The PDK used here is IHP SG13G2 with a modified .lib file: the timing, capacitance and power values were changed, while the .lef, .gds and wire RC files are unchanged. All results below are for the modified .lib, and differ from what the original PDK gives.

### config.mk
export PLATFORM = ihp-sg13g2
export DESIGN_NAME = lv_reg_bank_flat
export DESIGN_NICKNAME = d
export VERILOG_FILES = /design/src/rtl/lv_reg_bank_if.sv /design/src/rtl/lv_reg_bank.sv /design/src/flat_wrapper.sv
export SDC_FILE = /design/constraint.sdc
export NUM_CORES = 1
export LEC_CHECK = 0
export BUFFER_PORTS_ARGS = -buffer_cell sg13g2_buf_2
export CAP_MARGIN = 5
export CORE_MARGIN = 20
export CORE_UTILIZATION = 60
export DETAILED_ROUTE_END_ITERATION = 10
export LIB_FILES = /design/modified/sg13g2_stdcell_typ_1p20V_25C.lib
export PLACE_DENSITY = 0.81
export RECOVER_POWER = 25
export SLEW_MARGIN = 20
export SYNTH_ARGS = -nofsm -noshare
export SYNTH_HDL_FRONTEND = slang
export SYNTH_SLANG_ARGS = --single-unit
export TNS_END_PERCENT = 50
### constraint.sdc
create_clock -name i_clk -period 2.17 [get_ports i_clk]
set_input_delay 0.434 -clock i_clk [delete_from_list [all_inputs] [get_ports i_clk]]
set_output_delay 0.434 -clock i_clk [all_outputs]
set_load 0.02 [all_outputs]
### src/rtl/lv_reg_bank_if.sv
// SPI-slave to register-bank request/response bus.
// The master side (SPI slave) raises one-cycle requests; the bank answers with one-cycle acks.
interface lv_reg_bank_if;
    logic       i_spi_reg_wr_req;
    logic       i_spi_reg_rd_req;
    logic [6:0] i_spi_reg_addr;
    logic [7:0] i_spi_reg_wdata;
    logic [7:0] i_spi_reg_wcrc;
    logic       o_reg_spi_wack;
    logic       o_reg_spi_rack;
    logic [7:0] o_reg_spi_data;
    logic [6:0] o_reg_spi_addr;
    logic       o_reg_crc_err;
    logic       o_reg_req_err;

    modport master (
        output i_spi_reg_wr_req, i_spi_reg_rd_req, i_spi_reg_addr, i_spi_reg_wdata, i_spi_reg_wcrc,
        input  o_reg_spi_wack, o_reg_spi_rack, o_reg_spi_data, o_reg_spi_addr,
               o_reg_crc_err, o_reg_req_err
    );

    modport slave (
        input  i_spi_reg_wr_req, i_spi_reg_rd_req, i_spi_reg_addr, i_spi_reg_wdata, i_spi_reg_wcrc,
        output o_reg_spi_wack, o_reg_spi_rack, o_reg_spi_data, o_reg_spi_addr,
               o_reg_crc_err, o_reg_req_err
    );
endinterface

### src/rtl/lv_reg_bank.sv
// 8-bit register bank behind an SPI slave: CRC-8 (poly 0x07) protected writes,
// one-cycle reads, chip-ID at 0x00 and a saturating CRC-error counter in the top register.
module lv_reg_bank #(
    parameter int          REG_NUM = 16,
    parameter logic [7:0]  CHIP_ID = 8'hA5
) (
    input  logic           i_clk,
    input  logic           i_rst,
    lv_reg_bank_if.slave   bus,
    output logic [7:0]     o_cfg0,
    output logic [7:0]     o_cfg1
);
    localparam logic [6:0] STAT_ADDR = 7'(REG_NUM - 1);

    typedef enum logic [1:0] {IDLE, RD, CRC, WR} state_t;

    state_t      state, state_nxt;
    logic [6:0]  waddr_q;
    logic [7:0]  wdata_q;
    logic [7:0]  wcrc_q;
    logic [7:0]  crc_q;
    logic [3:0]  bit_cnt;
    logic [7:0]  err_cnt;
    logic        busy_err_q;
    logic [7:0]  rdata_q;
    logic [6:0]  raddr_q;

    logic        wr_go, rd_go, crc_ok, waddr_rw, do_write, do_clear, do_crc_err;
    logic        waddr_bad, raddr_bad;
    logic [15:0] msg;
    logic        fb;
    logic [7:0]  crc_step;
    logic [7:0]  rd_sel;
    logic [7:0]  rd_view [REG_NUM];

    // Write wins a simultaneous request; the read is dropped.
    assign wr_go = (state == IDLE) && bus.i_spi_reg_wr_req;
    assign rd_go = (state == IDLE) && bus.i_spi_reg_rd_req && !bus.i_spi_reg_wr_req;

    assign msg      = {1'b1, waddr_q, wdata_q};
    assign fb       = crc_q[7] ^ msg[4'd15 - bit_cnt];
    assign crc_step = {crc_q[6:0], 1'b0} ^ (fb ? 8'h07 : 8'h00);
    assign crc_ok   = (crc_q == wcrc_q);

    assign waddr_bad  = (waddr_q == 7'd0) || (int'(waddr_q) >= REG_NUM);
    assign raddr_bad  = (int'(raddr_q) >= REG_NUM);
    assign waddr_rw   = !waddr_bad && (waddr_q != STAT_ADDR);
    assign do_write   = (state == WR) && crc_ok && waddr_rw;
    assign do_clear   = (state == WR) && crc_ok && (waddr_q == STAT_ADDR);
    assign do_crc_err = (state == WR) && !crc_ok;

    // FSM: state register
    always_ff @(posedge i_clk) begin
        if (i_rst) state <= IDLE;
        else       state <= state_nxt;
    end

    // FSM: next state
    always_comb begin
        state_nxt = state;
        case (state)
            IDLE: begin
                if (wr_go)      state_nxt = CRC;
                else if (rd_go) state_nxt = RD;
            end
            RD:  state_nxt = IDLE;
            CRC: if (bit_cnt == 4'd15) state_nxt = WR;
            WR:  state_nxt = IDLE;
            default: state_nxt = IDLE;
        endcase
    end

    // FSM: outputs
    always_comb begin
        bus.o_reg_spi_wack = (state == WR) && crc_ok;
        bus.o_reg_crc_err  = (state == WR) && !crc_ok;
        bus.o_reg_spi_rack = (state == RD);
        bus.o_reg_req_err  = busy_err_q
                           || ((state == IDLE) && bus.i_spi_reg_wr_req && bus.i_spi_reg_rd_req && !i_rst)
                           || ((state == WR) && crc_ok && waddr_bad)
                           || ((state == RD) && raddr_bad);
    end

    assign bus.o_reg_spi_data = rdata_q;
    assign bus.o_reg_spi_addr = raddr_q;

    // Read mux on the live request address so data is ready alongside rack.
    always_comb begin
        rd_sel = 8'h00;
        for (int i = 0; i < REG_NUM; i++)
            if (bus.i_spi_reg_addr == 7'(i)) rd_sel = rd_view[i];
    end

    always_ff @(posedge i_clk) begin
        if (i_rst) begin
            waddr_q    <= '0;
            wdata_q    <= '0;
            wcrc_q     <= '0;
            crc_q      <= '0;
            bit_cnt    <= '0;
            err_cnt    <= '0;
            busy_err_q <= 1'b0;
            rdata_q    <= '0;
            raddr_q    <= '0;
        end else begin
            busy_err_q <= (state != IDLE) && (bus.i_spi_reg_wr_req || bus.i_spi_reg_rd_req);
            if (wr_go) begin
                waddr_q <= bus.i_spi_reg_addr;
                wdata_q <= bus.i_spi_reg_wdata;
                wcrc_q  <= bus.i_spi_reg_wcrc;
                crc_q   <= 8'h00;
                bit_cnt <= 4'd0;
            end else if (rd_go) begin
                raddr_q <= bus.i_spi_reg_addr;
                rdata_q <= rd_sel;
            end
            if (state == CRC) begin
                crc_q   <= crc_step;
                bit_cnt <= bit_cnt + 4'd1;
            end
            if (do_crc_err && err_cnt != 8'hFF) err_cnt <= err_cnt + 8'd1;
            else if (do_clear)                  err_cnt <= 8'h00;
        end
    end

    assign rd_view[0]         = CHIP_ID;
    assign rd_view[REG_NUM-1] = err_cnt;

    for (genvar i = 1; i < REG_NUM - 1; i++) begin : g_rw
        logic [7:0] r;
        always_ff @(posedge i_clk) begin
            if (i_rst)                               r <= 8'h00;
            else if (do_write && waddr_q == 7'(i))   r <= wdata_q;
        end
        assign rd_view[i] = r;
    end

    assign o_cfg0 = rd_view[1];
    assign o_cfg1 = rd_view[2];
endmodule

### src/flat_wrapper.sv
// flat-port wrapper written by rule: the top's interface ports become plain ports
module lv_reg_bank_flat 
#(
    parameter int          REG_NUM = 16,
    parameter logic [7:0]  CHIP_ID = 8'hA5
)
  (i_clk, i_rst, o_cfg0, o_cfg1, bus_i_spi_reg_wr_req, bus_i_spi_reg_rd_req, bus_i_spi_reg_addr, bus_i_spi_reg_wdata, bus_i_spi_reg_wcrc, bus_o_reg_spi_wack, bus_o_reg_spi_rack, bus_o_reg_spi_data, bus_o_reg_spi_addr, bus_o_reg_crc_err, bus_o_reg_req_err);
  lv_reg_bank_if bus_i ();
  input  logic i_clk;
  input  logic i_rst;
  output logic [7:0] o_cfg0;
  output logic [7:0] o_cfg1;
  input wire logic [$bits(bus_i.i_spi_reg_wr_req)-1:0] bus_i_spi_reg_wr_req;
  input wire logic [$bits(bus_i.i_spi_reg_rd_req)-1:0] bus_i_spi_reg_rd_req;
  input wire logic [$bits(bus_i.i_spi_reg_addr)-1:0] bus_i_spi_reg_addr;
  input wire logic [$bits(bus_i.i_spi_reg_wdata)-1:0] bus_i_spi_reg_wdata;
  input wire logic [$bits(bus_i.i_spi_reg_wcrc)-1:0] bus_i_spi_reg_wcrc;
  output wire logic [$bits(bus_i.o_reg_spi_wack)-1:0] bus_o_reg_spi_wack;
  output wire logic [$bits(bus_i.o_reg_spi_rack)-1:0] bus_o_reg_spi_rack;
  output wire logic [$bits(bus_i.o_reg_spi_data)-1:0] bus_o_reg_spi_data;
  output wire logic [$bits(bus_i.o_reg_spi_addr)-1:0] bus_o_reg_spi_addr;
  output wire logic [$bits(bus_i.o_reg_crc_err)-1:0] bus_o_reg_crc_err;
  output wire logic [$bits(bus_i.o_reg_req_err)-1:0] bus_o_reg_req_err;
  assign bus_i.i_spi_reg_wr_req = bus_i_spi_reg_wr_req;
  assign bus_i.i_spi_reg_rd_req = bus_i_spi_reg_rd_req;
  assign bus_i.i_spi_reg_addr = bus_i_spi_reg_addr;
  assign bus_i.i_spi_reg_wdata = bus_i_spi_reg_wdata;
  assign bus_i.i_spi_reg_wcrc = bus_i_spi_reg_wcrc;
  assign bus_o_reg_spi_wack = bus_i.o_reg_spi_wack;
  assign bus_o_reg_spi_rack = bus_i.o_reg_spi_rack;
  assign bus_o_reg_spi_data = bus_i.o_reg_spi_data;
  assign bus_o_reg_spi_addr = bus_i.o_reg_spi_addr;
  assign bus_o_reg_crc_err = bus_i.o_reg_crc_err;
  assign bus_o_reg_req_err = bus_i.o_reg_req_err;
  lv_reg_bank #(.REG_NUM(REG_NUM), .CHIP_ID(CHIP_ID)) u_core (.i_clk(i_clk), .i_rst(i_rst), .bus(bus_i), .o_cfg0(o_cfg0), .o_cfg1(o_cfg1));
endmodule
### ihp-sg13g2_excerpts/config.mk
# From ihp-sg13g2/config.mk (excerpt)
# A value set with ?= is a default, which the design's own settings replace.
export DONT_USE_CELLS += \
sg13g2_lgcp_1 \
sg13g2_sighold \
sg13g2_slgcp_1 \
sg13g2_dfrbp_2
export MIN_ROUTING_LAYER    ?= Metal2
export MAX_ROUTING_LAYER    ?= Metal5
### ihp-sg13g2_excerpts/tech.lef
# From ihp-sg13g2/lef/sg13g2_tech.lef (excerpt)
LAYER Metal2
  TYPE ROUTING ;
  DIRECTION VERTICAL ;
  PITCH 0.48 ;
  WIDTH 0.20 ;
END Metal2
LAYER Metal3
  TYPE ROUTING ;
  DIRECTION HORIZONTAL ;
  PITCH 0.42 ;
  WIDTH 0.20 ;
END Metal3
LAYER Metal4
  TYPE ROUTING ;
  DIRECTION VERTICAL ;
  PITCH 0.48 ;
  WIDTH 0.20 ;
END Metal4
LAYER Metal5
  TYPE ROUTING ;
  DIRECTION HORIZONTAL ;
  PITCH 0.42 ;
  WIDTH 0.20 ;
END Metal5
# From ihp-sg13g2/lef/sg13g2_stdcell.lef (excerpt)
SITE CoreSite
  CLASS CORE ;
  SIZE 0.48 BY 3.78 ;
END CoreSite
### ihp-sg13g2_excerpts/setRC.tcl
# From ihp-sg13g2/setRC.tcl (excerpt)
# kohm/um and pF/um, for estimates until the routed wires are extracted.
set_layer_rc -layer Metal2 -resistance 2.53519E-03 -capacitance 1.69121E-04
set_layer_rc -layer Metal3 -resistance 1.54329E-03 -capacitance 1.82832E-04
set_layer_rc -layer Metal4 -resistance 6.31424E-04 -capacitance 1.66454E-04
set_layer_rc -layer Metal5 -resistance 6.84051E-04 -capacitance 8.57431E-05
set_wire_rc -signal -resistance 2.07259E-03 -capacitance 1.73072E-04
set_wire_rc -clock -resistance 2.48603E-03 -capacitance 1.44812E-04
### ihp-sg13g2_excerpts/modified/cells.lib
/* Modified .lib (not the original IHP SG13G2 values) */
/* Excerpt of the modified library that the flow read. It holds, for a selection of cell families,
   the type with the most total area after synthesis of run 1. It also covers part of the worst
   setup path after layout of run 1. Delay tables are given for some arcs of that path, cut to the
   rows and columns near its slews and loads. Of an arc's conditions, only those that set its delay
   on the path are kept. The other tables are samples, cut to their first index points. Everything
   else is left out. */
/* /design/modified/sg13g2_stdcell_typ_1p20V_25C.lib (modified) */
library (sg13g2_stdcell_typ_1p20V_25C) {
  delay_model : table_lookup;
  capacitive_load_unit (1,pf);
  leakage_power_unit : "1pW";
  time_unit : "1ns";
  voltage_unit : "1V";
  input_threshold_pct_fall : 50;
  input_threshold_pct_rise : 50;
  nom_voltage : 1.2;
  output_threshold_pct_fall : 50;
  output_threshold_pct_rise : 50;
  slew_lower_threshold_pct_fall : 20;
  slew_lower_threshold_pct_rise : 20;
  slew_upper_threshold_pct_fall : 80;
  slew_upper_threshold_pct_rise : 80;
  power_lut_template (POWER_7x7ds1) {
    variable_1 : input_transition_time;
    variable_2 : total_output_net_capacitance;
  }
  lu_table_template (TIMING_DELAY_7x7ds1) {
    variable_1 : input_net_transition;
    variable_2 : total_output_net_capacitance;
  }
  power_lut_template (passive_POWER_7x1ds1) {
    variable_1 : input_transition_time;
  }
  cell (sg13g2_a21oi_1) {
    area : 9.072;
    cell_leakage_power : 249.56;
    pin (Y) {
      direction : "output";
      function : "!((A1*A2)+B1)";
      timing () {
        related_pin : "A1";
        timing_sense : negative_unate;
        timing_type : combinational;
        cell_rise (TIMING_DELAY_7x7ds1) {
          index_1 ("0.0186, 0.0966, 0.174");
          index_2 ("0.001, 0.0234");
          values ( \
            "0.0455029, 0.173342", \
            "0.0704684, 0.204827", \
            "0.0841345, 0.231298" \
          );
        }
      }
      internal_power () {
        related_pin : "B1";
        rise_power (POWER_7x7ds1) {
          index_1 ("0.0186, 0.0966");
          index_2 ("0.001, 0.0234");
          values ( \
            "0.0030426, 0.00364966", \
            "0.00296195, 0.00331201" \
          );
        }
      }
    }
    pin (A1) {
      direction : "input";
      capacitance : 0.00310434;
    }
    pin (A2) {
      direction : "input";
      capacitance : 0.00314097;
    }
    pin (B1) {
      direction : "input";
      capacitance : 0.00296464;
    }
  }
  cell (sg13g2_and2_1) {
    area : 9.072;
    cell_leakage_power : 295.862;
    pin (X) {
      direction : "output";
      function : "(A*B)";
    }
    pin (A) {
      direction : "input";
      capacitance : 0.0032799;
    }
    pin (B) {
      direction : "input";
      capacitance : 0.00327159;
    }
  }
  cell (sg13g2_and3_1) {
    area : 12.7008;
    pin (X) {
      direction : "output";
      function : "(A*B*C)";
      timing () {
        related_pin : "C";
        timing_sense : positive_unate;
        timing_type : combinational;
        cell_rise (TIMING_DELAY_7x7ds1) {
          index_1 ("0.174, 0.3294, 0.6408");
          index_2 ("0.001, 0.0234");
          values ( \
            "0.18639, 0.280903", \
            "0.225066, 0.323223", \
            "0.280822, 0.386642" \
          );
        }
      }
    }
    pin (A) {
      direction : "input";
      capacitance : 0.00327108;
    }
    pin (B) {
      direction : "input";
      capacitance : 0.00324359;
    }
    pin (C) {
      direction : "input";
      capacitance : 0.003254;
    }
  }
  cell (sg13g2_buf_1) {
    area : 7.2576;
    cell_leakage_power : 208.499;
    pin (X) {
      direction : "output";
      function : "A";
    }
    pin (A) {
      direction : "input";
      capacitance : 0.00251236;
    }
  }
  cell (sg13g2_buf_2) {
    area : 9.072;
    pin (X) {
      direction : "output";
      function : "A";
      timing () {
        related_pin : "A";
        timing_sense : positive_unate;
        timing_type : combinational;
        cell_rise (TIMING_DELAY_7x7ds1) {
          index_1 ("0.0186, 0.0966");
          index_2 ("0.001, 0.0468");
          values ( \
            "0.0655999, 0.147656", \
            "0.109405, 0.192726" \
          );
        }
      }
    }
    pin (A) {
      direction : "input";
      capacitance : 0.00290738;
    }
  }
  cell (sg13g2_dfrbpq_1) {
    area : 48.9888;
    cell_leakage_power : 673.881;
    pin (Q) {
      direction : "output";
      function : "IQ";
    }
    pin (CLK) {
      direction : "input";
      capacitance : 0.00276968;
      internal_power () {
        rise_power (passive_POWER_7x1ds1) {
          index_1 ("0.0186, 0.0966, 0.174");
          values ( \
            "0.0114887, 0.0110869, 0.0111144" \
          );
        }
      }
    }
    pin (D) {
      direction : "input";
      capacitance : 0.00141962;
    }
    pin (RESET_B) {
      direction : "input";
      capacitance : 0.00508666;
    }
    ff (IQ,IQN) {
      clear : "RESET_B'";
      clocked_on : "CLK";
      next_state : "D";
    }
  }
  cell (sg13g2_dfrbpq_2) {
    area : 50.8032;
    pin (Q) {
      direction : "output";
      function : "IQ";
      timing () {
        related_pin : "CLK";
        timing_sense : non_unate;
        timing_type : rising_edge;
        cell_fall (TIMING_DELAY_7x7ds1) {
          index_1 ("0.0186, 0.0966");
          index_2 ("0.001, 0.0468, 0.078");
          values ( \
            "0.166796, 0.229169, 0.264228", \
            "0.204373, 0.266674, 0.301771" \
          );
        }
      }
    }
    pin (CLK) {
      direction : "input";
      capacitance : 0.00277906;
    }
    pin (D) {
      direction : "input";
      capacitance : 0.00142328;
    }
    pin (RESET_B) {
      direction : "input";
      capacitance : 0.00513072;
    }
    ff (IQ,IQN) {
      clear : "RESET_B'";
      clocked_on : "CLK";
      next_state : "D";
    }
  }
  cell (sg13g2_inv_1) {
    area : 5.4432;
    cell_leakage_power : 81.9042;
    pin (Y) {
      direction : "output";
      function : "!(A)";
      timing () {
        related_pin : "A";
        timing_sense : negative_unate;
        timing_type : combinational;
        cell_rise (TIMING_DELAY_7x7ds1) {
          index_1 ("0.0186, 0.0966, 0.174");
          index_2 ("0.001, 0.0234, 0.039");
          values ( \
            "0.0217986, 0.0899907, 0.135825", \
            "0.0422234, 0.135022, 0.182683", \
            "0.0524269, 0.170692, 0.223911" \
          );
        }
      }
    }
    pin (A) {
      direction : "input";
      capacitance : 0.00346961;
    }
  }
  cell (sg13g2_mux2_1) {
    area : 18.144;
    cell_leakage_power : 448.337;
    pin (X) {
      direction : "output";
      function : "(!S*A0)+(S*A1)";
      timing () {
        related_pin : "A0";
        timing_sense : positive_unate;
        timing_type : combinational;
        cell_rise (TIMING_DELAY_7x7ds1) {
          index_1 ("0.0186, 0.0966");
          index_2 ("0.001, 0.0234, 0.039");
          values ( \
            "0.080873, 0.153164, 0.198604", \
            "0.117227, 0.189858, 0.235397" \
          );
        }
      }
    }
    pin (A0) {
      direction : "input";
      capacitance : 0.00297519;
    }
    pin (A1) {
      direction : "input";
      capacitance : 0.00308653;
    }
    pin (S) {
      direction : "input";
      capacitance : 0.00540383;
    }
  }
  cell (sg13g2_nand2_1) {
    area : 7.2576;
    cell_leakage_power : 115.369;
    pin (Y) {
      direction : "output";
      function : "!(A*B)";
      timing () {
        related_pin : "B";
        timing_sense : negative_unate;
        timing_type : combinational;
        cell_rise (TIMING_DELAY_7x7ds1) {
          index_1 ("0.0186, 0.0966");
          index_2 ("0.001, 0.0234, 0.039");
          values ( \
            "0.040513, 0.138063, 0.20431", \
            "0.079922, 0.204214, 0.27236" \
          );
        }
      }
      internal_power () {
        related_pin : "B";
        rise_power (POWER_7x7ds1) {
          index_1 ("0.0186, 0.0966, 0.174");
          index_2 ("0.001, 0.0234");
          values ( \
            "0.00293477, 0.00315674", \
            "0.00270525, 0.00295194", \
            "0.00288029, 0.00285916" \
          );
        }
      }
    }
    pin (A) {
      direction : "input";
      capacitance : 0.0032611;
    }
    pin (B) {
      direction : "input";
      capacitance : 0.00336528;
    }
  }
  cell (sg13g2_nor3_1) {
    area : 9.072;
    cell_leakage_power : 148.331;
    pin (Y) {
      direction : "output";
      function : "!(A+B+C)";
    }
    pin (A) {
      direction : "input";
      capacitance : 0.00313142;
    }
    pin (B) {
      direction : "input";
      capacitance : 0.00314315;
    }
    pin (C) {
      direction : "input";
      capacitance : 0.00301471;
    }
  }
  cell (sg13g2_nor4_2) {
    area : 21.7728;
    pin (Y) {
      direction : "output";
      function : "!(A+B+C+D)";
      timing () {
        related_pin : "D";
        timing_sense : negative_unate;
        timing_type : combinational;
        cell_rise (TIMING_DELAY_7x7ds1) {
          index_1 ("0.0186, 0.0966, 0.174");
          index_2 ("0.001, 0.0468, 0.078");
          values ( \
            "0.0672472, 0.367107, 0.566595", \
            "0.0934602, 0.394773, 0.595032", \
            "0.112763, 0.424263, 0.624327" \
          );
        }
      }
    }
    pin (A) {
      direction : "input";
      capacitance : 0.00598924;
    }
    pin (B) {
      direction : "input";
      capacitance : 0.00594585;
    }
    pin (C) {
      direction : "input";
      capacitance : 0.00589894;
    }
    pin (D) {
      direction : "input";
      capacitance : 0.00575533;
    }
  }
  cell (sg13g2_o21ai_1) {
    area : 9.072;
    cell_leakage_power : 222.886;
    pin (Y) {
      direction : "output";
      function : "!((A1+A2)*B1)";
      timing () {
        related_pin : "A1";
        timing_sense : negative_unate;
        timing_type : combinational;
        cell_rise (TIMING_DELAY_7x7ds1) {
          index_1 ("0.0186, 0.0966");
          index_2 ("0.001, 0.0234");
          values ( \
            "0.110957, 0.371221", \
            "0.158278, 0.425013" \
          );
        }
      }
    }
    pin (A1) {
      direction : "input";
      capacitance : 0.00360756;
    }
    pin (A2) {
      direction : "input";
      capacitance : 0.00357444;
    }
    pin (B1) {
      direction : "input";
      capacitance : 0.0034343;
    }
  }
  cell (sg13g2_or3_1) {
    area : 12.7008;
    cell_leakage_power : 192.638;
    pin (X) {
      direction : "output";
      function : "(A+B+C)";
      timing () {
        related_pin : "A";
        timing_sense : positive_unate;
        timing_type : combinational;
        cell_rise (TIMING_DELAY_7x7ds1) {
          index_1 ("0.0186, 0.0966");
          index_2 ("0.001, 0.0234, 0.039");
          values ( \
            "0.0697209, 0.142773, 0.18998", \
            "0.113877, 0.187355, 0.234519" \
          );
        }
      }
    }
    pin (A) {
      direction : "input";
      capacitance : 0.00277583;
    }
    pin (B) {
      direction : "input";
      capacitance : 0.00270456;
    }
    pin (C) {
      direction : "input";
      capacitance : 0.0025713;
    }
  }
  cell (sg13g2_tiehi) {
    area : 7.2576;
    cell_leakage_power : 103.358;
    pin (L_HI) {
      direction : "output";
      function : "1";
    }
  }
  cell (sg13g2_xor2_1) {
    area : 14.5152;
    cell_leakage_power : 256.896;
    pin (X) {
      direction : "output";
      function : "(A^B)";
      timing () {
        related_pin : "B";
        timing_sense : positive_unate;
        timing_type : combinational;
        when : "!A";
        cell_fall (TIMING_DELAY_7x7ds1) {
          index_1 ("0.0186, 0.0966, 0.174");
          index_2 ("0.001, 0.0234");
          values ( \
            "0.106063, 0.185858", \
            "0.146953, 0.22864", \
            "0.174797, 0.258539" \
          );
        }
      }
    }
    pin (A) {
      direction : "input";
      capacitance : 0.00879026;
    }
    pin (B) {
      direction : "input";
      capacitance : 0.00785748;
    }
  }
}
The following results are with the modified .lib, not the original.
==> Cells and area after synthesis of run 1, for the excerpt's cell types <==
{ "synth_cells_by_type": {"columns": ["lib_cell", "count", "total_area_um2"], "rows": [
  ["dfrbpq_1", 173, 8475.1],
  ["a21oi_1", 154, 1397.1],
  ["nand2_1", 189, 1371.7],
  ["o21ai_1", 60, 544.3],
  ["buf_1", 74, 537.1],
  ["mux2_1", 16, 290.3],
  ["nor3_1", 17, 154.2],
  ["xor2_1", 10, 145.2],
  ["buf_2", 15, 136.1],
  ["and2_1", 12, 108.9],
  ["nor4_2", 4, 87.1],
  ["inv_1", 12, 65.3],
  ["or3_1", 5, 63.5],
  ["and3_1", 4, 50.8],
  ["tiehi", 1, 7.3],
  ["other types (20)", 305, 3276.0],
  ["total", 1051, 16709.8]
]} }

==> Worst setup path after layout of run 1, arc by arc <==
Extracted parasitics: loads include the wires, and delays are computed at the effective capacitance, not at the whole load.
{ "layout_launch": {"kind": "register to output", "launch_clk_at_ns": 0.4581} }
{ "layout_arcs": {"columns": ["lib_cell", "pins", "edge_in_out", "input_wire_delay_ns", "in_slew_ns", "output_load_pF", "cell_delay_ns", "t_out_ns"], "rows": [
  ["dfrbpq_2", "CLK to Q", "rise to fall", 0.0000, 0.0310, 0.0432, 0.2300, 0.6881],
  ["xor2_1", "B to X", "fall to fall", 0.0004, 0.0789, 0.0096, 0.1690, 0.8575],
  ["nor4_2", "D to Y", "fall to rise", 0.0001, 0.1096, 0.0219, 0.2350, 1.0926],
  ["and3_1", "C to X", "rise to rise", 0.0004, 0.2578, 0.0158, 0.2707, 1.3637],
  ["nand2_2", "A to Y", "rise to fall", 0.0003, 0.1011, 0.0108, 0.1155, 1.4794],
  ["nand2_1", "B to Y", "fall to rise", 0.0002, 0.0852, 0.0058, 0.1001, 1.5797],
  ["buf_2", "A to X", "rise to rise", 0.0000, 0.0737, 0.0238, 0.1377, 1.7175]
]} }
{ "layout_path_end": {"t_arrival_ns": 1.7178, "required_ns": 1.7360, "path_slack_ns": 0.0182} }

The following results are with the modified .lib, not the original.
==> run_results.csv, run 1 <==
group,metric,value,unit
timing,finClkSkew,0.0222,ns
detailed_routing,wl_metal2,19.2,mm
placement,dp_hpwl,29.6,mm
setup_path,cp-end-kind,"output port",
power,p_per_area,448,nW/um^2
placement,portBuffers,61,
clocking,cts_tree,"built",
setup_path,arrival,1.72,ns
floorplanning,dieArea,42800,um^2
worst_hold_path,hp-start,"bus_i_spi_reg_wdata[1]",
power,peakVddDrop,10.8,mV
clocking,numCtsBuffers,49,
placement,place_area,18700,um^2
power,p_sw_share,15.5,%
layout,nets,1414,
power,p_leak,0.908,uW
setup_path,crit_path_end,"bus_o_reg_req_err",
setup_path,cp-startpoint,"u_core.crc_q[7]$_SDFFE_PP0P_",
synth,synth-seq-cells,173,
timing,fmax,0.465,GHz
timing,drv_fanout,1,
synth,yosys_warnings,1,
detailed_routing,drc_errors,0,
detailed_routing,metal4_wirelength,2.63,mm
power,comb_power_share,4.8,%
clocking,h-tree-depth,5,
layout,layout-drive-gt1-share,9.66,%
timing,slew_headroom,83.0,%
setup_path,r2r_cells,10,
setup_path,crit_path_start_kind,"flip-flop",
global_route,grt_pass1_wl,58.5,mm
setup_path,crit_fanout,6,
floorplanning,pin_count,62,
floorplanning,die_w,207,um
outcome,status,"complete, but fails checks",
clocking,cts.clk_slew.worst_paths,0.03,ns
setup_path,r2r_start,"u_core.crc_q[7]$_SDFFE_PP0P_",
synth,yosysUniqueCellTypes,35,
detailed_routing,post_drt_via_cell_ratio,6.21,
synth,synth-seq-area-share,50.7,%
placement,routabilityCongestion,0.522,
outcome,violations,"max-fanout violations",
power,seqPwrFrac,50.1,%
floorplanning,fp.dieH,207,um
job,cap_viol_max_count,0,
clocking,root_buffer,"buf_8",
layout,area_delta_synth_final,22.1,%
timing,whs,0.161,ns
timing,finalHoldViolations,0,
setup_path,cp.required,1.74,ns
setup_path,path_class,"reg2out",
clocking,cts.sinks,173,
synth,avgSynthCellArea,15.9,um^2
global_route,overflow,0,
power,p_total,9140,uW
global_route,grt_pass1_vias,8425,
timing,setup_viol,0,
detailed_routing,vias,8679,
layout,diodes,0,
setup_path,critical_path.cell_chain,"xor2_1 -> nor4_2 -> and3_1 -> nand2_2 -> nand2_1 -> buf_2",
floorplanning,taps,0,
detailed_routing,route.metal3.wl,16.7,mm
detailed_routing,drtIter0Drc,804,
detailed_routing,avgRoutedWirePerCell,27.6,um
timing,tns,0,ns
synth,synthCells,1051,
power,p_int,7730,uW
global_route,grt_max_degree,17,
timing,fin_crit,2.15,ns
floorplanning,row_count,43,
floorplanning,coreArea,27100,um^2
worst_hold_path,min_path_type,"in2reg",
clocking,clkLatencyLatePin,0.48,ns
clocking,cts_hold_buf,0,
power,p_switching,1420,uW
setup_path,crit_slowest_cell,"and3_1",
floorplanning,initial_core_util,61.7,%
global_route,antenna_found_initial,0,
setup_path,reg2reg_to,"u_core.g_rw[3].r[3]$_SDFFE_PP0P_",
global_route,grt_usage,12.1,%
synth,syn_area,16700,um^2
detailed_routing,first_pass_iters,5,
clocking,clockBufferDepth,3,
timing,drv_slew,0,
layout,stdcell_area,20400,um^2
power,p_clk_share,45.1,%
setup_path,critPathMaxStageDelay,0.27,ns
detailed_routing,drt_wl_total,38.6,mm
timing,worst_pin_slew,0.427,ns
detailed_routing,antenna_left,0,
setup_path,r2r_slack,0.03,ns
timing,finalCritPeriodShare,99.2,%
-- sequential cells by signal, summed over array words and instances, names as in the netlist, 7 cells and up --
| signal | cells |
|---|---|
| u_core.bus.o_reg_spi_addr | 7 |
| u_core.bus.o_reg_spi_data | 8 |
| u_core.o_cfg0 | 8 |
| u_core.wdata_q | 8 |
| u_core.g_rw.r | 96 |
| u_core.o_cfg1 | 8 |
| u_core.crc_q | 8 |
| u_core.err_cnt | 8 |
| u_core.wcrc_q | 8 |
| u_core.waddr_q | 7 |
-- worst min-delay path by stage --
stage	endpoint	slack, ns	cells past startpoint
after floorplan	u_core.err_cnt[7]$_SDFFE_PP0P_	0.29	2
after global placement	u_core.bus.o_reg_spi_addr[1]$_SDFFE_PP0P_	0.31	2
after detailed placement	u_core.bus.o_reg_spi_addr[2]$_SDFFE_PP0P_	0.31	2
after CTS	u_core.wdata_q[1]$_SDFFE_PP0P_	0.14	3
after global routing	u_core.wdata_q[1]$_SDFFE_PP0P_	0.09	3
final	u_core.wdata_q[1]$_SDFFE_PP0P_	0.16	3
-- layout make-up --
class                      count  area [um^2]
sequential                   173         8480
inverter                      12         65.3
clock buffer                  62         1620
fill                        1218         6660
multi-input combinational    765         7290
tie                          173         1260
timing repair buffer         213         1690
-- worst max-delay path, delay by kind of cell, from the launching register on --
kind,cells,cell delay (ns)
xor gates and xnor gates,1,0.17
buffers and inverters,1,0.14
DFF,1,0.23
and+or+nand+nor,4,0.73
-- per-layer routing --
| metal | global-route usage [%] | vias to the layer above | part of all wire, % |
|---|---|---|---|
| Metal3 | 18.7 | 450 | 43 |
| Metal2 | 30.4 | 3947 | 50 |
| Metal1 | - | 4262 | - |
| Metal5 | 0 | - | 0.39 |
| Metal4 | 0.493 | 20 | 6.8 |
-- cells in the mapped netlist --
cell | instances | area [um^2]
a22oi_1 | 22 | 239
nor3_1 | 17 | 154
or3_1 | 5 | 63.5
mux4_1 | 6 | 229
nor2b_1 | 13 | 118
nand3_1 | 75 | 680
and3_1 | 4 | 50.8
buf_8 | 2 | 47.2
buf_1 | 74 | 537
nor4_1 | 3 | 32.7
inv_1 | 12 | 65.3
nor3_2 | 8 | 131
nand2b_2 | 1 | 14.5
mux2_1 | 16 | 290
nand2b_1 | 104 | 943
xnor2_1 | 1 | 14.5
a21o_1 | 9 | 114
nand3b_1 | 3 | 38.1
or4_1 | 3 | 43.5
nor4_2 | 4 | 87.1
or2_1 | 1 | 9.07
nand2_2 | 1 | 10.9
a21oi_1 | 154 | 1400
nor2_1 | 21 | 152
buf_16 | 1 | 45.4
o21ai_1 | 60 | 544
nand4_1 | 10 | 109
xor2_1 | 10 | 145
and2_1 | 12 | 109
tiehi | 1 | 7.26
nand2_1 | 189 | 1370
buf_4 | 8 | 116
a221oi_1 | 13 | 189
dfrbpq_1 | 173 | 8480
buf_2 | 15 | 136
-- power by group through the flow --
stage	sequential (uW)	combinational (uW)	clock [uW]
finish	4580	437	4120
global route	4580	474	4290
CTS	4580	424	4140
detailed placement	4630	421	0
global placement	4630	415	0
floorplan	4620	279	0
-- cells in the final DEF, fill, tap and decap left out, types with 2 or more instances in the layout --
cell      count
a21o_1        9
nor3_2        9
dfrbpq_2      2
o21ai_1      60
or4_1         3
nor2b_1      13
buf_1       159
nand3b_1      3
and3_1        4
buf_8        35
or3_1         5
buf_16       16
a22oi_1      22
a21oi_1     154
nand2_1     188
and2_1       11
nand3_1      75
a221oi_1     13
mux2_1       16
nand4_1      10
xor2_1       10
buf_4         4
buf_2        61
nor2_1       21
dfrbpq_1    171
nor3_1       16
nor4_1        3
nor4_2        4
inv_1        12
nand2b_1    104
nand2_2       2
mux4_1        6
tiehi       173
-- stage by stage --
stage | utilization [%] | setup WS [ns] | instances
after floorplan | - | 0.372 | 1223
after global placement | 69.1 | 0.0720 | 1325
after detailed placement | 69.1 | 0.00177 | 1325
after CTS | 75.2 | 0.0194 | 1388
after global routing | 75.4 | -0.105 | 1398
final | 75.4 | 0.0182 | 1398
-- cells by family (layout without fill, tap and decap cells) --
family,after synthesis,after routing,synth area share [%]
AND/OR/NAND/NOR,474,474,24.6
other,1,173,0.0434
flip-flops,173,173,50.7
XOR/XNOR,11,11,0.956
AO/OA/AOI/OAI,258,258,14.9
buffers and inverters,112,287,5.67
multiplexers,22,22,3.11
-- what timing repair did --
item                       in CTS  in global routing
setup endpoints to repair       9                 89
setup buffers                   1                 10
pin swaps                       2                  8
resized for setup               3                 18
Power figures use the tool's default switching activity.
==> inputs of run 2 (changes only) <==
--- a/config.mk
+++ b/config.mk
@@ -13,6 +13,7 @@
 export LIB_FILES = /design/modified/sg13g2_stdcell_typ_1p20V_25C.lib
 export PLACE_DENSITY = 0.81
 export RECOVER_POWER = 25
+export SETUP_SLACK_MARGIN = 0.3
 export SLEW_MARGIN = 20
 export SYNTH_ARGS = -nofsm -noshare
 export SYNTH_HDL_FRONTEND = slang
The following results are with the modified .lib, not the original.
==> run 2 against run 1 <==
Compared with the run above:
- the flow still finishes with violations (max-fanout violations)
- clock skew down 0.0029 ns
- cell count rose by 1.7%
- clock power about the same
==> run_results.csv, run 2 (same netlist as run 1, synthesis figures left out) <==
group,metric,value,unit
global_route,grt_usage,12.3,%
clocking,cts.sinks,173,
job,cap_viol_max_count,0,
layout,regMostFlops,"u_core.g_rw.r",
detailed_routing,first_pass_iters,5,
worst_hold_path,whs_path_depth,3,
power,peakVddDrop,15.7,mV
placement,routabilityCongestion,0.522,
detailed_routing,drt_wl_total,41.0,mm
layout,stdcell_area,21300,um^2
clocking,root_buffer,"buf_8",
global_route,grt_max_degree,17,
setup_path,crit_fanout,3,
setup_path,r2r_cells,11,
worst_hold_path,hp-start,"bus_i_spi_reg_wdata[1]",
floorplanning,dieArea,42800,um^2
setup_path,cp-end-kind,"output port",
worst_hold_path,min_path_type,"in2reg",
layout,nets,1438,
layout,layout_commonest_cell,"tiehi",
setup_path,arrival,1.65,ns
global_route,grt_pass1_vias,8562,
timing,slew_headroom,81.7,%
layout,nFillCells,1082,
floorplanning,taps,0,
detailed_routing,avgRoutedWirePerCell,28.9,um
timing,rsz0062_at_grt,"true",
timing,worst_pin_slew,0.458,ns
global_route,overflow,0,
detailed_routing,drtIter0Drc,704,
worst_hold_path,holdPathEnd,"u_core.wdata_q[1]$_SDFFE_PP0P_",
setup_path,cp.required,1.74,ns
global_route,grt_pass1_wl,59.6,mm
placement,place_area,18700,um^2
setup_path,crit_path_start_kind,"flip-flop",
detailed_routing,post_drt_via_cell_ratio,6.23,
setup_path,r2r_slack,0.16,ns
outcome,status,"complete, but fails checks",
global_route,antenna_found_initial,0,
timing,tns,0,ns
layout,utilization,78.6,%
floorplanning,fp.dieH,207,um
clocking,clkLatencyLatePin,0.48,ns
placement,dp_hpwl,29.6,mm
layout,area_delta_synth_final,27.3,%
clocking,clockBufferDepth,3,
timing,fmax,0.481,GHz
layout,final-seq-area,8490,um^2
timing,drv_slew,0,
layout,diodes,0,
outcome,violations,"max-fanout violations",
layout,largest_reg_flops,96,
floorplanning,pin_count,62,
setup_path,reg2reg_to,"u_core.g_rw[9].r[6]$_SDFFE_PP0P_",
placement,portBuffers,61,
floorplanning,coreArea,27100,um^2
power,p_leak,0.885,uW
timing,finClkSkew,0.0193,ns
timing,finalCritPeriodShare,95.8,%
floorplanning,row_count,43,
layout,layout-drive-gt1-share,14.1,%
detailed_routing,drc_errors,0,
setup_path,path_class,"reg2out",
floorplanning,initial_core_util,61.7,%
timing,setup_viol,0,
clocking,cts_tree,"built",
layout,multi_input_area,7420,um^2
detailed_routing,vias,8855,
setup_path,r2r_start,"u_core.wcrc_q[3]$_SDFFE_PP0P_",
clocking,cts.clk_slew.worst_paths,0.03,ns
clocking,h-tree-depth,5,
clocking,numCtsBuffers,49,
layout,final_cell_mix,"tiehi, dfrbpq_1, nand2_1",
timing,finalHoldViolations,0,
power,p_per_area,432,nW/um^2
timing,drv_fanout,1,
floorplanning,die_w,207,um
timing,fin_crit,2.08,ns
detailed_routing,antenna_left,0,
==> run 2: changes by cell type in the layout (fill, tap and decap cells not counted), sizes merged <==
| cell | change |
|---|---|
| buf | +24 |
==> run 2: stage by stage <==
| stage | instances | hold WS (ns) | power, uW | worst slack, ns |
|---|---|---|---|---|
| floorplan | 1223 | 0.286 | 4900 | 0.372 |
| detailed placement | 1325 | 0.314 | 5050 | 0.00177 |
| global route | 1422 | 0.0911 | 9380 | 0.0136 |
| CTS | 1406 | 0.144 | 9160 | 0.118 |
| finish | 1422 | 0.162 | 9190 | 0.0904 |
| global placement | 1325 | 0.311 | 5040 | 0.0720 |
==> run 2: worst max-delay path by stage <==
| stage | start | end | slack, ns |
|---|---|---|---|
| floorplan | u_core.crc_q[7]$_SDFFE_PP0P_ | u_core.g_rw[8].r[6]$_SDFFE_PP0P_ | 0.37 |
| global placement | u_core.crc_q[7]$_SDFFE_PP0P_ | u_core.o_cfg0[1]$_SDFFE_PP0P_ | 0.07 |
| detailed placement | u_core.crc_q[7]$_SDFFE_PP0P_ | u_core.g_rw[9].r[1]$_SDFFE_PP0P_ | 0.002 |
| CTS | u_core.crc_q[3]$_SDFFE_PP0P_ | bus_o_reg_req_err | 0.12 |
| global route | u_core.wcrc_q[3]$_SDFFE_PP0P_ | bus_o_reg_req_err | 0.01 |
| finish | u_core.wcrc_q[3]$_SDFFE_PP0P_ | bus_o_reg_req_err | 0.09 |
==> run 2: power by group <==
group,total (uW),internal [uW],switching [uW]
sequential,4580,4550,33.5
clock,4140,3030,1110
combinational,465,165,300
==> run 2: layout make-up <==
class | instances | share of cell area [%]
multi-input combinational | 765 | 34.9
tie | 173 | 5.90
sequential | 173 | 39.9
clock buffer | 62 | 7.62
inverter | 12 | 0.307
timing repair buffer | 237 | 11.4
==> run 2: critical path, stage by stage (launching register included) <==
cell      delay [ns]
dfrbpq_2        0.19
xor2_1          0.14
nor4_2          0.27
and3_1          0.26
nand2_2         0.12
nand2_2         0.09
buf_8           0.11
==> run 2: repair_timing <==
item | 4_1_cts | 5_1_grt
gates resized for setup | 54 | 71
gates cloned | 0 | 0
setup buffers | 19 | 16
endpoints found under the setup margin | 122 | 122
pin swaps | 22 | 41
hold buffers | 0 | 0
==> run 2: metal layers <==
layer   track usage, %  wire length (um)  up-vias
Metal1               -                 -     4308
Metal2            31.1             20500     4080
Metal3            18.9             17500      455
Metal4           0.546              3020       12
Metal5               0                51        -
==> inputs of run 3 (changes only) <==
--- a/config.mk
+++ b/config.mk
@@ -13,6 +13,7 @@
 export LIB_FILES = /design/modified/sg13g2_stdcell_typ_1p20V_25C.lib
 export PLACE_DENSITY = 0.81
 export RECOVER_POWER = 25
+export REMOVE_ABC_BUFFERS = 1
 export SETUP_SLACK_MARGIN = 0.3
 export SLEW_MARGIN = 20
 export SYNTH_ARGS = -nofsm -noshare
The following results are with the modified .lib, not the original.
==> run 3 against run 2 <==
Compared with the run above:
- the flow finishes with violations (max-fanout violations, negative setup slack)
- critical path depth is 5 higher
- worst setup slack worse by 0.18 ns
- register-to-register slack worse by 0.25 ns
- critical path type is now reg2reg
- combinational power is 3% higher
- global-route usage is 0.44 points higher
- non-clock buffer count is 9 higher
- clock power hardly changed
- cell count is 0.63% higher
==> run_results.csv, run 3 (same netlist as run 1, synthesis figures left out) <==
group,metric,value,unit
clocking,root_buffer,"buf_8",
detailed_routing,post_drt_via_cell_ratio,6.61,
placement,dp_slack,0.0222,ns
setup_path,path_class,"reg2reg",
power,p_per_area,424,nW/um^2
layout,area_delta_synth_final,30.3,%
global_route,grt_usage,12.7,%
timing,finalWorstSetupSlack,-0.0894,ns
placement,placed_cells,1332,
detailed_routing,drc_errors,0,
power,p_total,9240,uW
outcome,status,"complete, but fails checks",
placement,dp_hpwl,29.1,mm
floorplanning,pin_count,62,
detailed_routing,vias,9454,
layout,regMostFlops,"u_core.g_rw.r",
layout,diodes,0,
layout,multi_input_area,7690,um^2
layout,layout-drive-gt1-share,19.5,%
detailed_routing,antenna_left,0,
layout,layout_commonest_cell,"tiehi",
global_route,antenna_found_initial,0,
timing,fin_crit,2.26,ns
setup_path,cp-end-kind,"flip-flop",
detailed_routing,drtIter0Drc,834,
clocking,cts.sinks,173,
floorplanning,initial_core_util,61.7,%
floorplanning,die_w,207,um
global_route,grt_pass1_vias,8690,
global_route,grt_pass1_wl,61.9,mm
placement,portBuffers,61,
timing,worst_pin_slew,0.537,ns
clocking,clockBufferDepth,3,
timing,drv_slew,0,
setup_path,crit_fanout,5,
timing,finClkSkew,0.0201,ns
layout,final_cell_mix,"tiehi, dfrbpq_1, buf_1",
power,peakVddDrop,5.83,mV
setup_path,arrival,2.60,ns
timing,fmax,0.443,GHz
placement,routabilityCongestion,0.502,
clocking,cts_tree,"built",
worst_hold_path,min_path_type,"in2reg",
clocking,cts.clk_slew.worst_paths,0.03,ns
global_route,grt_max_degree,17,
timing,setup_viol,38,
clocking,numCtsBuffers,49,
global_route,overflow,0,
timing,finalHoldViolations,0,
setup_path,crit_path_start_kind,"flip-flop",
floorplanning,row_count,43,
layout,final_cell_count_no_fill,1431,
clocking,h-tree-depth,5,
layout,largest_reg_flops,96,
timing,tns,-1.38,ns
layout,nFillCells,993,
floorplanning,coreArea,27100,um^2
detailed_routing,drt_wl_total,45.3,mm
timing,finalCritPeriodShare,104,%
timing,whs,0.176,ns
layout,nets,1447,
floorplanning,dieArea,42800,um^2
detailed_routing,first_pass_iters,5,
floorplanning,taps,0,
outcome,violations,"max-fanout violations, negative setup slack",
timing,drv_fanout,1,
detailed_routing,avgRoutedWirePerCell,31.7,um
timing,rsz0062_at_grt,"true",
clocking,clkLatencyLatePin,0.48,ns
setup_path,cp.required,2.51,ns
layout,final-seq-area,8490,um^2
timing,slew_headroom,78.6,%
floorplanning,fp.dieH,207,um
job,cap_viol_max_count,0,
power,p_leak,0.859,uW
[run 3: layer usage]
layer	track usage (%)	up-vias	wire [um]
Metal1	-	4323	-
Metal2	31.9	4390	21200
Metal3	19.7	723	19000
Metal4	0.871	18	5050
Metal5	0	-	89
[run 3: worst max-delay path, stage by stage, from the launching register on]
cell and delay, ns:
dfrbpq_2 0.19, xor2_1 0.15, nor4_2 0.25, nand4_1 0.34
buf_2 0.20, buf_8 0.12, buf_8 0.09, buf_16 0.09
nor3_2 0.18, buf_2 0.21, nand2b_1 0.19, a21oi_1 0.12
[run 3: final timing paths]
path,start,endpoint,slack (ns),depth (start not counted)
setup reg to reg,u_core.wcrc_q[3]$_SDFFE_PP0P_,u_core.g_rw[7].r[0]$_SDFFE_PP0P_,-0.09,11
setup / recovery,u_core.wcrc_q[3]$_SDFFE_PP0P_,u_core.g_rw[7].r[0]$_SDFFE_PP0P_,-0.09,11
hold reg to reg,u_core.bus.o_reg_spi_addr[0]$_SDFFE_PP0P_,u_core.bus.o_reg_spi_addr[0]$_SDFFE_PP0P_,0.33,2
hold / removal,bus_i_spi_reg_wcrc[1],u_core.wcrc_q[1]$_SDFFE_PP0P_,0.18,3
[run 3: layout make-up]
class	instances	share of cell area, %
clock buffers	62	7.45
inverters	12	0.300
multi-input cells	765	35.3
flip-flops and latches	173	39.0
tie cells	173	5.76
repair buffers	246	12.2
[run 3: power breakdown]
part | switching [uW] | internal (uW)
Sequential | 34.9 | 4550
Combinational | 315 | 166
Clock | 1140 | 3030
Total | 1490 | 7750
[run 3: timing repair]
| item | in CTS | in global routing |
|---|---|---|
| setup buffers | 17 | 20 |
| hold buffers | 0 | 0 |
| cloned | 0 | 0 |
| endpoints found under the hold margin | 0 | 0 |
| endpoints found under the setup margin | 120 | 122 |
| gates resized for setup | 66 | 138 |
| pin swaps | 33 | 104 |
[run 3: metrics by stage]
stage          instance area (um^2)  utilization [%]
2_1_floorplan                 17100                -
3_3_place_gp                  18800             69.4
3_5_place_dp                  18800             69.4
4_1_cts                       20900             77.3
5_1_grt                       21800             80.5
6_report                      21800             80.5
